<file path="config.mk">
export PLATFORM = ihp-sg13g2
export DESIGN_NAME = keypad_scan
export DESIGN_NICKNAME = d
export VERILOG_FILES = /design/src/rtl/keypad_scan.sv
export SDC_FILE = /design/constraint.sdc
export NUM_CORES = 1
export LEC_CHECK = 0
export ABC_AREA = 1
export ABC_CLOCK_PERIOD_IN_PS = 4500
export BUFFER_PORTS_ARGS = -buffer_cell sg13g2_buf_2
export CORE_AREA = 20 20 139 189
export CTS_BUF_LIST = sg13g2_buf_4
export CTS_CLUSTER_DIAMETER = 30
export CTS_CLUSTER_SIZE = 4
export DETAILED_ROUTE_END_ITERATION = 12
export DIE_AREA = 0 0 159 209
export PLACE_DENSITY_LB_ADDON = 0.05
export SKIP_LAST_GASP = 1
export SLEW_MARGIN = 10
export SYNTH_ARGS = -nofsm -noshare
export SYNTH_HDL_FRONTEND = slang
export SYNTH_SLANG_ARGS = --single-unit
export TNS_END_PERCENT = 1
</file>
<file path="constraint.sdc">
create_clock -name clk -period 4.5 [get_ports clk]
set_input_delay 0.45 -clock clk [delete_from_list [all_inputs] [get_ports clk]]
set_output_delay 0.45 -clock clk [all_outputs]
set_load 0.05 [all_outputs]
</file>
<file path="src/rtl/keypad_scan.sv">
// keypad_scan -- 4x4 matrix keypad scanner with whole-frame debounce.
//
// Drives one column low at a time (rotating active-low one-hot, one step
// every SCAN_CNT cycles), samples the pulled-up rows through a 2-flop
// synchronizer, assembles a 16-bit key image per frame (4 steps), and
// commits an image once it has been seen DEB_FRAMES frames in a row.
// A fresh single-key press emits a one-cycle key_valid with its code.
//
// Parameters:
//   SCAN_CNT   clock cycles per column step (>= 4)
//   DEB_FRAMES identical consecutive frames needed to commit (1..15)
//
// Ports:
//   clk        system clock
//   rst_n      asynchronous active-low reset
//   row[3:0]   keypad rows, asynchronous, 0 = pressed
//   col[3:0]   column drive, active-low one-hot
//   key_code   code of the last valid press (col_idx*4 + row_idx)
//   key_valid  one-cycle pulse on a new single-key commit
//   key_down   level: debounced image has at least one key
//   multi      level: debounced image has two or more keys
module keypad_scan #(
  parameter int SCAN_CNT   = 125000,
  parameter int DEB_FRAMES = 3
) (
  input  logic       clk,
  input  logic       rst_n,
  input  logic [3:0] row,
  output logic [3:0] col,
  output logic [3:0] key_code,
  output logic       key_valid,
  output logic       key_down,
  output logic       multi
);

  localparam int CNT_W = (SCAN_CNT > 1) ? $clog2(SCAN_CNT) : 1;

  logic [CNT_W-1:0] tick_cnt;
  logic             tick;
  logic             frame_end;
  logic [3:0]       row_m;
  logic [3:0]       row_s;
  logic [1:0]       col_idx;
  logic [15:0]      frame_img;
  logic [15:0]      img_next;
  logic [15:0]      cand;
  logic [15:0]      debounced;
  logic [3:0]       stable_cnt;
  logic [3:0]       cnt_next;
  logic             commit;
  logic             img_one;
  logic             img_multi;
  logic [3:0]       img_code;

  assign tick      = (tick_cnt == CNT_W'(SCAN_CNT - 1));
  // The last column's tick closes the frame; its own samples are included
  // through img_next rather than the not-yet-updated frame_img.
  assign frame_end = tick && (col == 4'b0111);

  // NOTE: every signal written in an always_comb gets a default first, so
  // no path leaves it unassigned and no latch is inferred.
  always_comb begin
    col_idx = 2'd0;
    case (col)
      4'b1110: col_idx = 2'd0;
      4'b1101: col_idx = 2'd1;
      4'b1011: col_idx = 2'd2;
      4'b0111: col_idx = 2'd3;
      default: col_idx = 2'd0;
    endcase
  end

  // Frame image including the bits sampled this cycle (1 = pressed).
  always_comb begin
    img_next = frame_img;
    img_next[{col_idx, 2'b00} +: 4] = ~row_s;
  end

  // Debounce bookkeeping as it would look after this frame end.
  always_comb begin
    cnt_next = 4'd1;
    if (img_next == cand) begin
      cnt_next = (stable_cnt == 4'd15) ? 4'd15 : stable_cnt + 4'd1;
    end
    commit = frame_end && (cnt_next == 4'(DEB_FRAMES));
  end

  // Classification of the image about to be committed.
  always_comb begin
    img_multi = (img_next & (img_next - 16'd1)) != 16'd0;
    img_one   = (img_next != 16'd0) && !img_multi;
    img_code  = 4'd0;
    for (int i = 0; i < 16; i++) begin
      if (img_next[i]) img_code = 4'(i);
    end
  end

  // NOTE: sequential state uses non-blocking assignments only, so every
  // register samples the pre-edge value of every other register.
  always_ff @(posedge clk or negedge rst_n) begin
    if (!rst_n) begin
      tick_cnt   <= '0;
      col        <= 4'b1110;
      row_m      <= 4'b1111;
      row_s      <= 4'b1111;
      frame_img  <= '0;
      cand       <= '0;
      debounced  <= '0;
      stable_cnt <= '0;
      key_code   <= '0;
      key_valid  <= 1'b0;
      key_down   <= 1'b0;
      multi      <= 1'b0;
    end else begin
      row_m     <= row;
      row_s     <= row_m;
      key_valid <= 1'b0;

      if (tick) begin
        tick_cnt  <= '0;
        col       <= {col[2:0], col[3]};
        frame_img <= img_next;
      end else begin
        tick_cnt <= tick_cnt + CNT_W'(1);
      end

      if (frame_end) begin
        cand       <= img_next;
        stable_cnt <= cnt_next;
      end

      // Outputs are loaded on the commit edge itself, so they become
      // visible in the cycle right after the frame end.
      if (commit) begin
        debounced <= img_next;
        key_down  <= |img_next;
        multi     <= img_multi;
        // Only a clean transition from "nothing held" to one key counts.
        if (img_one && (debounced == 16'd0)) begin
          key_valid <= 1'b1;
          key_code  <= img_code;
        end
      end
    end
  end

endmodule

</file>
==> key figures, run 1 <==
Status
  • Outcome: finished, violations left
  • Failing checks: fanout limit

Critical path
  • CP cell instances: inv_4 > nor2_2 > nand2_2 > buf_1 > o21ai_1 > xnor2_1 > o21ai_1 > nor2_2 > nand2_2 > nor2_2 > nand2_1 > nor2_1 > nor2_1 > nand2_1 > buf_1 > buf_1 > buf_1 > nand2_1 > o21ai_1
  • Setup Crit Path Kind: flop to flop
  • Worst setup SP type: flop
  • Critical Path End Type: flop
  • Max stage delay on crit path: 0.27 ns
  • Most used cell, CP: buf_1
  • CP Data Required Time: 4.66 ns
  • CP max stage cell: o21ai_1
  • CP bufs+invs: 5
  • Cell class contributing the biggest share of worst-path delay: simple AND/OR/NAND/NOR gates
  • WP data arrival: 2.65 ns
  • CP max FO: 8
  • Reg-to-reg slack, setup: 2.01 ns

Layout
  • Storage element area: 4310 sq um
  • Post-layout util: 41.9%
  • Layout area overhead: 6.23%
  • Final-stage net count: 550
  • Multi-input logic area: 2950 sq um
  • Fill cells: 1270
  • Share of layout cells above drive strength 1: 11.3%
  • Post-route cell area: 8260 sq um
  • Number of diodes: 0

Floorplan
  • Die height: 209 um
  • Placeable Area: 19700 sq um
  • Starting Density: 39.4%
  • Tap cells: 0
  • Total die area: 33200 sq um
  • Die Wd: 159 um
  • Placement Rows: 44
  • Io pins: 17

CTS
  • CTS tree: done
  • Sink Count: 88
  • Clock-pin slew on the worst setup and hold paths: 0.05 ns
  • Worst-skew pair later-pin latency: 0.29 ns
  • Post-CTS Setup Inserts: 0
  • Longest Clk Path Bufs: 2
  • Hold_buf cts: 0
  • H-tree depth reported by CTS: 4
  • Post-cts sizing count: 0
  • Root Buffer: buf_4
  • Cts bufs inserted: 17

Logic synthesis
  • Post-synth top flop: dfrbpq_1
  • Most frequent cell after synthesis: nand2_1
  • Share of the synthesized area in the top cell type: 55.5%
  • Register area share after synthesis: 55.5%
  • Mapped Avg Cell Area: 15.6 sq um
  • Synth area leader: dfrbpq_1
  • Post-synthesis cell type count: 30
  • Syn Nets: 503
  • Cells after Synth: 497
  • Cell area after synthesis: 7770 sq um
  • Top post-synthesis cells by area: dfrbpq_1 55%, nand2_1 11%, o21ai_1 8.4%
  • Post-synthesis register bit count: 88
  • Synth warn: 1
  • Synth cell count leaders: 117 x nand2_1, 88 x dfrbpq_1, 72 x o21ai_1

Route
  • Drt total wl: 13.9 mm
  • Via total after detailed routing: 3326
  • Post-DRT Antenna Nets: 0
  • DR vias/cell: 6.05
  • DRC viols: 0
  • DR WL/cell: 25.3 um
  • DR iter-0 viols: 153
  • First-pass DRT Iterations: 4

STA
  • Slew Viols, Final: 0
  • Tmin final: 2.49 ns
  • Unrepaired setup endpoints after global routing: no
  • Final Hold Vio Count: 0
  • Period utilization: 55.4%
  • Slew at the pin with the worst max-slew slack: 0.431 ns
  • FMAX: 0.401 GHz
  • Slew headroom: 82.8%
  • Clock Skew: 0.00625 ns
  • Max-fanout violation count: 1
  • Final setup TNS: 0 ns
  • Slack of the critical path: 2.01 ns
  • Final setup violating endpoints: 0

Placement
  • Routability cong.: 0.505
  • DP HPWL: 10.8 mm
  • PortBufs: 16
  • Place WS: 2.02 ns
  • Post-Place Cell Area: 7970 sq um

Global route
  • Largest net degree at the start of global routing: 17
  • First-pass GRT wire length: 22.2 mm
  • GRT Overall Usage: 5.94%
  • GRT Max-Usage Layer: Metal2
  • Initial antenna violation count: 0
  • Global-route Metal2 utilization: 15.9%
  • GRT Metal3 Usage: 8.72%
  • Number of global-route vias before repair: 3449
  • Metal4 usage: 0%
  • GRT Residual Overflow: 0

Pwr
  • VDD IR-drop max: 2.48 mV
  • Leak: 738 nW
  • Final total power: 1.40 mW
  • Pwr Density: 169 nW/um^2

Min path
  • Hold WC Path Type: flop to flop

Job
  • Max Cap Viol: 0
==> worst reg2reg max path, stage by stage (launching register included) <==
cell      delay [ns]
dfrbpq_1        0.26
inv_4           0.04
nor2_2          0.07
nand2_2         0.08
buf_1           0.16
o21ai_1         0.27
xnor2_1         0.15
o21ai_1         0.09
nor2_2          0.08
nand2_2         0.06
nor2_2          0.07
nand2_1         0.10
nor2_1          0.08
nor2_1          0.06
nand2_1         0.14
buf_1           0.18
buf_1           0.16
buf_1           0.18
nand2_1         0.08
o21ai_1         0.04
==> state kept, by name, summed over array words and instances, names as in the netlist <==
signal      count
cand           16
col             4
debounced      16
frame_img      16
key_code        4
key_down        1
key_valid       1
multi           1
row_m           4
row_s           4
stable_cnt      4
tick_cnt       17
==> cell type report <==
type | count | share of cell area [%]
inverter | 58 | 4.07
clock inverter | 8 | 0.527
timing repair buffer | 47 | 4.48
sequential | 88 | 52.2
clock buffer | 17 | 2.99
multi-input combinational | 332 | 35.7
==> cells by family after synthesis <==
| group | count (synthesis) | share of synthesized area (%) |
|---|---|---|
| simple gates | 219 | 23.0 |
| compound gates | 92 | 11.1 |
| flops | 88 | 55.5 |
| buf+inv | 77 | 6.58 |
| xor+xnor | 21 | 3.92 |
==> cells in the final DEF, fill, tap and decap left out, drive strengths merged <==
cell type and count:
xnor2 13, a21o 3, and2 1, xor2 8
nand3b 2, a22oi 2, nand4 7, a21oi 15
o21ai 72, inv 66, dfrbpq 88, nor2b 4
nand2b 2, and3 2, nand2 123, nand3 9
nor2 52, or2 1, buf 64, nor4 7
nor3 9
==> metal layers <==
metal	wire length [um]	share of wire [%]
Metal2	8050	58
Metal3	5650	41
Metal4	204	1.5
Metal5	7	0.050
==> metrics by stage <==
stage,std cells,hold WS [ns]
4_1_cts,550,0.200
3_3_place_gp,525,0.186
5_1_grt,550,0.202
6_report,550,0.196
3_5_place_dp,525,0.187
2_1_floorplan,497,0.184
==> worst paths after layout <==
check	cells past startpoint	from	to
max in group asynchronous	5	rst_n	frame_img[4]
min reg2reg	0	row_m[0]	row_s[0]
min	0	row_m[0]	row_s[0]
max	19	col[0]	debounced[4]
min in group asynchronous	1	rst_n	tick_cnt[6]
max reg2reg	19	col[0]	debounced[4]
==> report_power, final <==
| part | switching [mW] | internal [mW] | total (mW) |
|---|---|---|---|
| Combinational | 0.0217 | 0.00697 | 0.0287 |
| Clock | 0.175 | 0.143 | 0.319 |
| Sequential | 0.000557 | 1.05 | 1.05 |
Note: power is estimated with default switching activity, not from simulation.
==> run 2, diff against run 1 <==
--- a/config.mk
+++ b/config.mk
@@ -5,15 +5,15 @@
 export SDC_FILE = /design/constraint.sdc
 export NUM_CORES = 1
 export LEC_CHECK = 0
-export ABC_AREA = 1
-export ABC_CLOCK_PERIOD_IN_PS = 4500
+export ABC_AREA = 0
+export ABC_CLOCK_PERIOD_IN_PS = 2600
 export BUFFER_PORTS_ARGS = -buffer_cell sg13g2_buf_2
-export CORE_AREA = 20 20 139 189
+export CORE_AREA = 20 20 148 202
 export CTS_BUF_LIST = sg13g2_buf_4
 export CTS_CLUSTER_DIAMETER = 30
 export CTS_CLUSTER_SIZE = 4
 export DETAILED_ROUTE_END_ITERATION = 12
-export DIE_AREA = 0 0 159 209
+export DIE_AREA = 0 0 168 222
 export PLACE_DENSITY_LB_ADDON = 0.05
 export SKIP_LAST_GASP = 1
 export SLEW_MARGIN = 10
==> constraint.sdc (replaced) <==
create_clock -name clk -period 2.6 [get_ports clk]
set_input_delay 0.26 -clock clk [delete_from_list [all_inputs] [get_ports clk]]
set_output_delay 0.26 -clock clk [all_outputs]
set_load 0.05 [all_outputs]
==> run 2 against run 1 <==
The run still ends with fanout limit unresolved. Clock skew fell by 0.0014 ns. Cell area rose by 12%. Register-to-register slack got worse by 1.7 ns. Clock-buffer cell count did not move. Critical endpoint is now debounced[11]. Largest cell class unchanged. Largest power group unchanged.
==> key figures, run 2 <==
Status
  • Outcome: finished, violations left (unchanged)
  • Failing checks: fanout limit (unchanged)

CTS
  • H-tree depth reported by CTS: 4 (unchanged)
  • CTS tree: done (unchanged)
  • Cts bufs inserted: 17 (unchanged)
  • Worst-skew pair later-pin latency: 0.30 ns (was 0.29 ns)
  • Longest Clk Path Bufs: 2 (unchanged)
  • Clock-pin slew on the worst setup and hold paths: 0.05 ns (about the same)
  • Sink Count: 88 (unchanged)
  • Post-cts sizing count: 0 (unchanged)
  • Root Buffer: buf_4 (unchanged)

Logic synthesis
  • Most frequent cell after synthesis: dfrbpq_1 (was nand2_1)
  • Cell area after synthesis: 9020 sq um (was 7770 sq um)
  • Register area share after synthesis: 47.8% (was 55.5%)
  • Syn Nets: 536 (was 503)
  • Share of the synthesized area in the top cell type: 47.8% (was 55.5%)
  • Post-synthesis cell type count: 35 (was 30)
  • Post-synth top flop: dfrbpq_1 (unchanged)
  • Synth warn: 1 (unchanged)
  • Cells after Synth: 530 (was 497)
  • Top post-synthesis cells by area: dfrbpq_1 48%, mux2_1 8.6%, o21ai_1 6.2% (was dfrbpq_1 55%, nand2_1 11%, o21ai_1 8.4%)
  • Synth area leader: dfrbpq_1 (unchanged)
  • Mapped Avg Cell Area: 17.0 sq um (was 15.6 sq um)
  • Synth cell count leaders: 88 x dfrbpq_1, 62 x o21ai_1, 53 x nand2_1 (was 117 x nand2_1, 88 x dfrbpq_1, 72 x o21ai_1)
  • Post-synthesis register bit count: 88 (unchanged)

STA
  • Tmin final: 2.32 ns (was 2.49 ns)
  • Final setup violating endpoints: 0 (unchanged)
  • FMAX: 0.431 GHz (was 0.401 GHz)
  • Final setup TNS: 0 ns (unchanged)
  • Hold slack: 0.0622 ns (was 0.196 ns)
  • Unrepaired setup endpoints after global routing: no (unchanged)
  • Slew Viols, Final: 0 (unchanged)
  • Final Hold Vio Count: 0 (unchanged)
  • Slack of the critical path: 0.282 ns (was 2.01 ns)
  • Max-fanout violation count: 1 (unchanged)
  • Period utilization: 89.2% (was 55.4%)
  • Slew headroom: 85.1% (was 82.8%)
  • Slew at the pin with the worst max-slew slack: 0.373 ns (was 0.431 ns)
  • Clock Skew: 0.00489 ns (was 0.00625 ns)

Floorplan
  • Die Wd: 168 um (was 159 um)
  • Tap cells: 0 (unchanged)
  • Placement Rows: 47 (was 44)
  • Starting Density: 39.8% (was 39.4%)
  • Placeable Area: 22700 sq um (was 19700 sq um)
  • Io pins: 17 (unchanged)
  • Die height: 222 um (was 209 um)
  • Total die area: 37300 sq um (was 33200 sq um)

Route
  • Via total after detailed routing: 3972 (was 3326)
  • Drt total wl: 18.1 mm (was 13.9 mm)
  • DRC viols: 0 (unchanged)
  • DR vias/cell: 6.88 (was 6.05)
  • First-pass DRT Iterations: 4 (unchanged)
  • DR iter-0 viols: 292 (was 153)
  • Post-DRT Antenna Nets: 0 (unchanged)
  • DR WL/cell: 31.4 um (was 25.3 um)

Critical path
  • Reg-to-reg slack, setup: 0.28 ns (was 2.01 ns)
  • CP Data Required Time: 2.78 ns (was 4.66 ns)
  • Worst reg2reg path startpoint: col[1] (was col[0])
  • Worst-case reg-to-reg path depth: 10 (was 19)
  • Reg2reg end: debounced[11] (was debounced[4])
  • WP data arrival: 2.50 ns (was 2.65 ns)
  • Worst setup SP type: flop (unchanged)
  • Setup Crit Path Kind: flop to flop (unchanged)
  • Critical Path End Type: flop (unchanged)
  • CP max FO: 8 (unchanged)
  • Worst Setup SP: col[1] (was col[0])

Placement
  • Post-Place Cells: 549 (was 525)
  • DP HPWL: 14.2 mm (was 10.8 mm)
  • Place WS: 0.215 ns (was 2.02 ns)
  • PortBufs: 16 (unchanged)
  • Routability cong.: 0.488 (was 0.505)

Layout
  • Share of layout cells above drive strength 1: 9.19% (was 11.3%)
  • Commonest non-fill, non-tap cell in the layout: dfrbpq_1 (was nand2_1)
  • Register bank with the most flops: tick_cnt (unchanged)
  • Post-Layout Cell Count: 577 (was 550)
  • Layout area overhead: 2.69% (was 6.23%)
  • Max reg flops: 17 (unchanged)
  • Number of diodes: 0 (unchanged)
  • Post-layout util: 40.9% (was 41.9%)
  • Commonest non-fill, non-tap cells in the layout: 88 x dfrbpq_1, 62 x o21ai_1, 53 x nand2_1 (was 117 x nand2_1, 88 x dfrbpq_1, 72 x o21ai_1)
  • Final-stage net count: 577 (was 550)

Pwr
  • VDD IR-drop max: 5.02 mV (was 2.48 mV)
  • Leak: 870 nW (was 738 nW)
  • Pwr Density: 264 nW/um^2 (was 169 nW/um^2)

Min path
  • Hold path start: row[1] (was row_m[0])
  • Hold WC Path Type: input pin to flop (was flop to flop)
  • Hold Path End: row_m[1] (was row_s[0])
  • Worst Hold Depth: 2 (was 0)

Global route
  • Number of global-route vias before repair: 3927 (was 3449)
  • GRT Overall Usage: 6.88% (was 5.94%)
  • First-pass GRT wire length: 27.9 mm (was 22.2 mm)
  • Largest net degree at the start of global routing: 17 (unchanged)
  • GRT Residual Overflow: 0 (unchanged)
  • Initial antenna violation count: 0 (unchanged)

Job
  • Max Cap Viol: 0 (unchanged)
-- run 2: cell types whose count changed after synthesis, sizes merged, moves of 10 or more --
cell,delta
a21oi,+10
nor2,-29
inv,-25
a221oi,+12
nand2,-68
and2,+10
mux2,+44
buf,+25
o21ai,-10
-- run 2: area by class of cell --
type	count	area [sq um]
clock buffers	17	247
repair buffers	66	512
flip-flops and latches	88	4310
multi-input cells	365	3980
inverters	33	180
fillers	1439	13400
clock inverters	8	43.5
-- run 2: how the worst max path moves through the flow --
stage | endpoint | slack, ns | depth (start not counted)
2_1_floorplan | key_down | 0.77 | 12
3_3_place_gp | debounced[9] | 0.29 | 9
3_5_place_dp | debounced[11] | 0.22 | 10
4_1_cts | debounced[11] | 0.18 | 10
5_1_grt | debounced[11] | 0.03 | 10
6_report | debounced[11] | 0.28 | 10
-- run 2: kinds of logic (layout without fill, tap and decap cells) --
family	Yosys count	after routing	share of synthesized area, %
AO/OA/AOI/OAI	114	114	12.6
XOR/XNOR	24	24	3.86
buffers and inverters	77	124	8.18
flip-flops	88	88	47.8
multiplexers	44	44	8.87
AND/OR/NAND/NOR	183	183	18.8
-- run 2: timing repair --
item,4_1_cts,5_1_grt
setup endpoints to repair,0,13
setup buffers,0,3
hold buffers,0,0
hold endpoints to repair,0,0
-- run 2: worst max-delay path, stage by stage, from the launching register on --
cell and delay, ns:
dfrbpq_1 0.24, buf_1 0.17, nand2_1 0.06, nand4_1 0.31, mux2_2 0.29, xnor2_1 0.09, nand4_1 0.28, nor2_2 0.21
nand2_2 0.17, buf_1 0.21, mux2_1 0.17
-- run 2: metrics by stage --
step	total power, mW	area (sq um)
after floorplan	1.88	9020
after global placement	1.91	8960
after detailed placement	1.91	8960
after CTS	2.47	9250
after global routing	2.52	9270
final	2.45	9270
-- run 2: power breakdown --
group / switching [mW] / total (mW) / internal, mW
Sequential: 0.00277 / 1.82 / 1.82
Clock: 0.308 / 0.557 / 0.248
Combinational: 0.0492 / 0.0677 / 0.0183
-- run 2: layer usage --
| layer | up-vias | global-route usage (%) | routed length [um] |
|---|---|---|---|
| Metal1 | 1989 | - | - |
| Metal2 | 1845 | 19.2 | 9870 |
| Metal3 | 138 | 9.32 | 7140 |
| Metal4 | 0 | 0.372 | 1100 |
| Metal5 | - | 0 | 0 |
==> run 3, diff against run 2 <==
--- a/config.mk
+++ b/config.mk
@@ -9,7 +9,6 @@
 export ABC_CLOCK_PERIOD_IN_PS = 2600
 export BUFFER_PORTS_ARGS = -buffer_cell sg13g2_buf_2
 export CORE_AREA = 20 20 148 202
-export CTS_BUF_LIST = sg13g2_buf_4
 export CTS_CLUSTER_DIAMETER = 30
 export CTS_CLUSTER_SIZE = 4
 export DETAILED_ROUTE_END_ITERATION = 12
==> run 3 against run 2 <==
The flow still finishes with violations (fanout limit). Non-clock buffer count up 2. Register-to-register slack got worse by 0.02 ns. Critical path depth unchanged. Fmax down 1.0%. Clock power rose by 140%. Clock skew rose by 0.010 ns. Combinational power up 3%. First-iteration DRC count is 1.7% lower. Flip-flop and latch count did not move. Wire length shrank 0.40%. Core utilization increased by 2.4 points. Sequential power hardly changed. Largest cell class unchanged. Largest power group unchanged.
==> key figures, run 3 (same netlist as run 2, synthesis figures left out) <==
Layout
  • Share of layout cells above drive strength 1: 9.15% (was 9.19%)
  • Commonest non-fill, non-tap cells in the layout: 88 x dfrbpq_1, 62 x o21ai_1, 53 x nand2_1 (unchanged)
  • Fill cells: 1398 (was 1439)
  • Number of diodes: 0 (unchanged)
  • Storage element area: 4310 sq um (unchanged)
  • Commonest non-fill, non-tap cell in the layout: dfrbpq_1 (unchanged)
  • Final-stage net count: 579 (was 577)
  • Post-route cell area: 9800 sq um (was 9270 sq um)
  • Layout area overhead: 8.62% (was 2.69%)
  • Multi-input logic area: 3980 sq um (unchanged)
  • Max reg flops: 17 (unchanged)
  • Post-layout util: 43.2% (was 40.9%)
  • Post-Layout Cell Count: 579 (was 577)
  • Register bank with the most flops: tick_cnt (unchanged)

Route
  • DR WL Metal3: 7.14 mm (about the same)
  • DR iter-0 viols: 287 (was 292)
  • Drt total wl: 18.0 mm (was 18.1 mm)
  • DRC viols: 0 (unchanged)
  • Via total after detailed routing: 3950 (was 3972)
  • DR WL/cell: 31.2 um (was 31.4 um)
  • DR vias/cell: 6.82 (was 6.88)
  • Routed wl Metal4: 1.24 mm (was 1.10 mm)
  • First-pass DRT Iterations: 5 (was 4)
  • Metal2 Routed Length: 9.66 mm (was 9.87 mm)
  • Post-DRT Antenna Nets: 0 (unchanged)

Floorplan
  • Placement Rows: 47 (unchanged)
  • Die Wd: 168 um (unchanged)
  • Total die area: 37300 sq um (unchanged)
  • Starting Density: 39.8% (unchanged)
  • Placeable Area: 22700 sq um (unchanged)
  • Tap cells: 0 (unchanged)
  • Die height: 222 um (unchanged)
  • Io pins: 17 (unchanged)

Critical path
  • CP cell instances: buf_1 > nand2_1 > nand4_1 > mux2_2 > xnor2_1 > nand4_1 > nor2_2 > nand2_2 > buf_1 > mux2_1 (unchanged)
  • Reg-to-reg slack, setup: 0.26 ns (was 0.28 ns)
  • Max stage delay on crit path: 0.35 ns (was 0.31 ns)
  • Critical Path End Type: flop (unchanged)
  • WP data arrival: 2.53 ns (was 2.50 ns)
  • CP Depth: 10 (unchanged)
  • Worst setup SP type: flop (unchanged)
  • Cell class contributing the biggest share of worst-path delay: simple AND/OR/NAND/NOR gates (unchanged)
  • CP Data Required Time: 2.79 ns (was 2.78 ns)
  • CP bufs+invs: 2 (unchanged)
  • Worst-case reg-to-reg path depth: 10 (unchanged)
  • CP max stage cell: nand4_1 (unchanged)
  • Setup Crit Path Kind: flop to flop (unchanged)
  • CP max FO: 8 (unchanged)

Min path
  • Worst Hold Depth: 2 (unchanged)
  • Hold WC Path Type: input pin to flop (unchanged)

STA
  • Final setup violating endpoints: 0 (unchanged)
  • Tmin final: 2.34 ns (was 2.32 ns)
  • Max-fanout violation count: 1 (unchanged)
  • FMAX: 0.427 GHz (was 0.431 GHz)
  • Final setup TNS: 0 ns (unchanged)
  • Clock Skew: 0.0150 ns (was 0.00489 ns)
  • Slew Viols, Final: 0 (unchanged)
  • Slew at the pin with the worst max-slew slack: 0.394 ns (was 0.373 ns)
  • Period utilization: 90.1% (was 89.2%)
  • Slack of the critical path: 0.257 ns (was 0.282 ns)
  • Final Hold Vio Count: 0 (unchanged)
  • Slew headroom: 84.3% (was 85.1%)
  • Unrepaired setup endpoints after global routing: no (unchanged)

Status
  • Outcome: finished, violations left (unchanged)
  • Failing checks: fanout limit (unchanged)

Placement
  • Place WS: 0.215 ns (unchanged)
  • Routability cong.: 0.488 (unchanged)
  • PortBufs: 16 (unchanged)
  • Post-Place Cell Area: 8960 sq um (unchanged)
  • DP HPWL: 14.2 mm (unchanged)
  • Post-Place Cells: 549 (unchanged)

Job
  • Max Cap Viol: 0 (unchanged)

CTS
  • Cts bufs inserted: 17 (unchanged)
  • Longest Clk Path Bufs: 2 (unchanged)
  • Worst-skew pair later-pin latency: 0.31 ns (was 0.30 ns)
  • Clock-pin slew on the worst setup and hold paths: 0.03 ns (was 0.05 ns)
  • CTS tree: done (unchanged)
  • Root Buffer: buf_8 (was buf_4)
  • Sink Count: 88 (unchanged)
  • H-tree depth reported by CTS: 4 (unchanged)

Global route
  • Initial antenna violation count: 0 (unchanged)
  • GRT Overall Usage: 6.89% (was 6.88%)
  • Largest net degree at the start of global routing: 17 (unchanged)
  • GRT Residual Overflow: 0 (unchanged)
  • Number of global-route vias before repair: 3923 (was 3927)
  • First-pass GRT wire length: 27.9 mm (unchanged)

Pwr
  • Leak: 854 nW (was 870 nW)
  • Pwr Density: 332 nW/um^2 (was 264 nW/um^2)
  • VDD IR-drop max: 6.01 mV (was 5.02 mV)
[run 3: cell count changes in the layout (fill, tap and decap cells not counted), sizes merged]
cell         delta
dlygate4sd3     +2
[run 3: repair_timing]
action                     CTS  global route
hold endpoints to repair     0             2
hold buffers                 0             2
setup endpoints to repair    0            16
resized for setup            0             0
setup buffers                0             3
[run 3: area by class of cell]
class | count | area share (%)
flip-flops and latches | 88 | 44.0
multi-input cells | 365 | 40.6
clock buffers | 17 | 7.64
repair buffers | 68 | 5.55
inverters | 33 | 1.83
clock inverters | 8 | 0.444
[run 3: metal layers]
layer	vias to the layer above	part of all wire, %	track usage, %
Metal1	2002	-	-
Metal2	1803	54	19.0
Metal3	145	40	9.37
Metal4	0	6.9	0.484
Metal5	-	0	0
[run 3: worst reg2reg max path: cells and delay by family, from the launching register on]
family	cells	stage delay (ns)
mux	2	0.47
xor+xnor	1	0.09
buf+inv	2	0.38
flops	1	0.23
simple gates	5	1.06
[run 3: worst paths after layout]
path / from / end
setup reg to reg: col[1] / debounced[11]
hold reg to reg: row_m[2] / row_s[2]
min in group asynchronous: rst_n / tick_cnt[5]
hold / removal: row[0] / row_m[0]
setup / recovery: col[1] / debounced[11]
max in group asynchronous: rst_n / debounced[11]
[run 3: metrics by stage]
stage | power (mW) | hold WS [ns]
after floorplan | 1.88 | 0.184
after global placement | 1.91 | 0.185
after detailed placement | 1.91 | 0.184
after CTS | 3.28 | 0.0461
after global routing | 3.35 | 0.00159
final | 3.26 | 0.0629
[run 3: power by group]
group	total (mW)	switching [mW]	internal, mW
combinational	0.0694	0.0494	0.0200
sequential	1.83	0.00259	1.83
clock	1.36	0.427	0.930
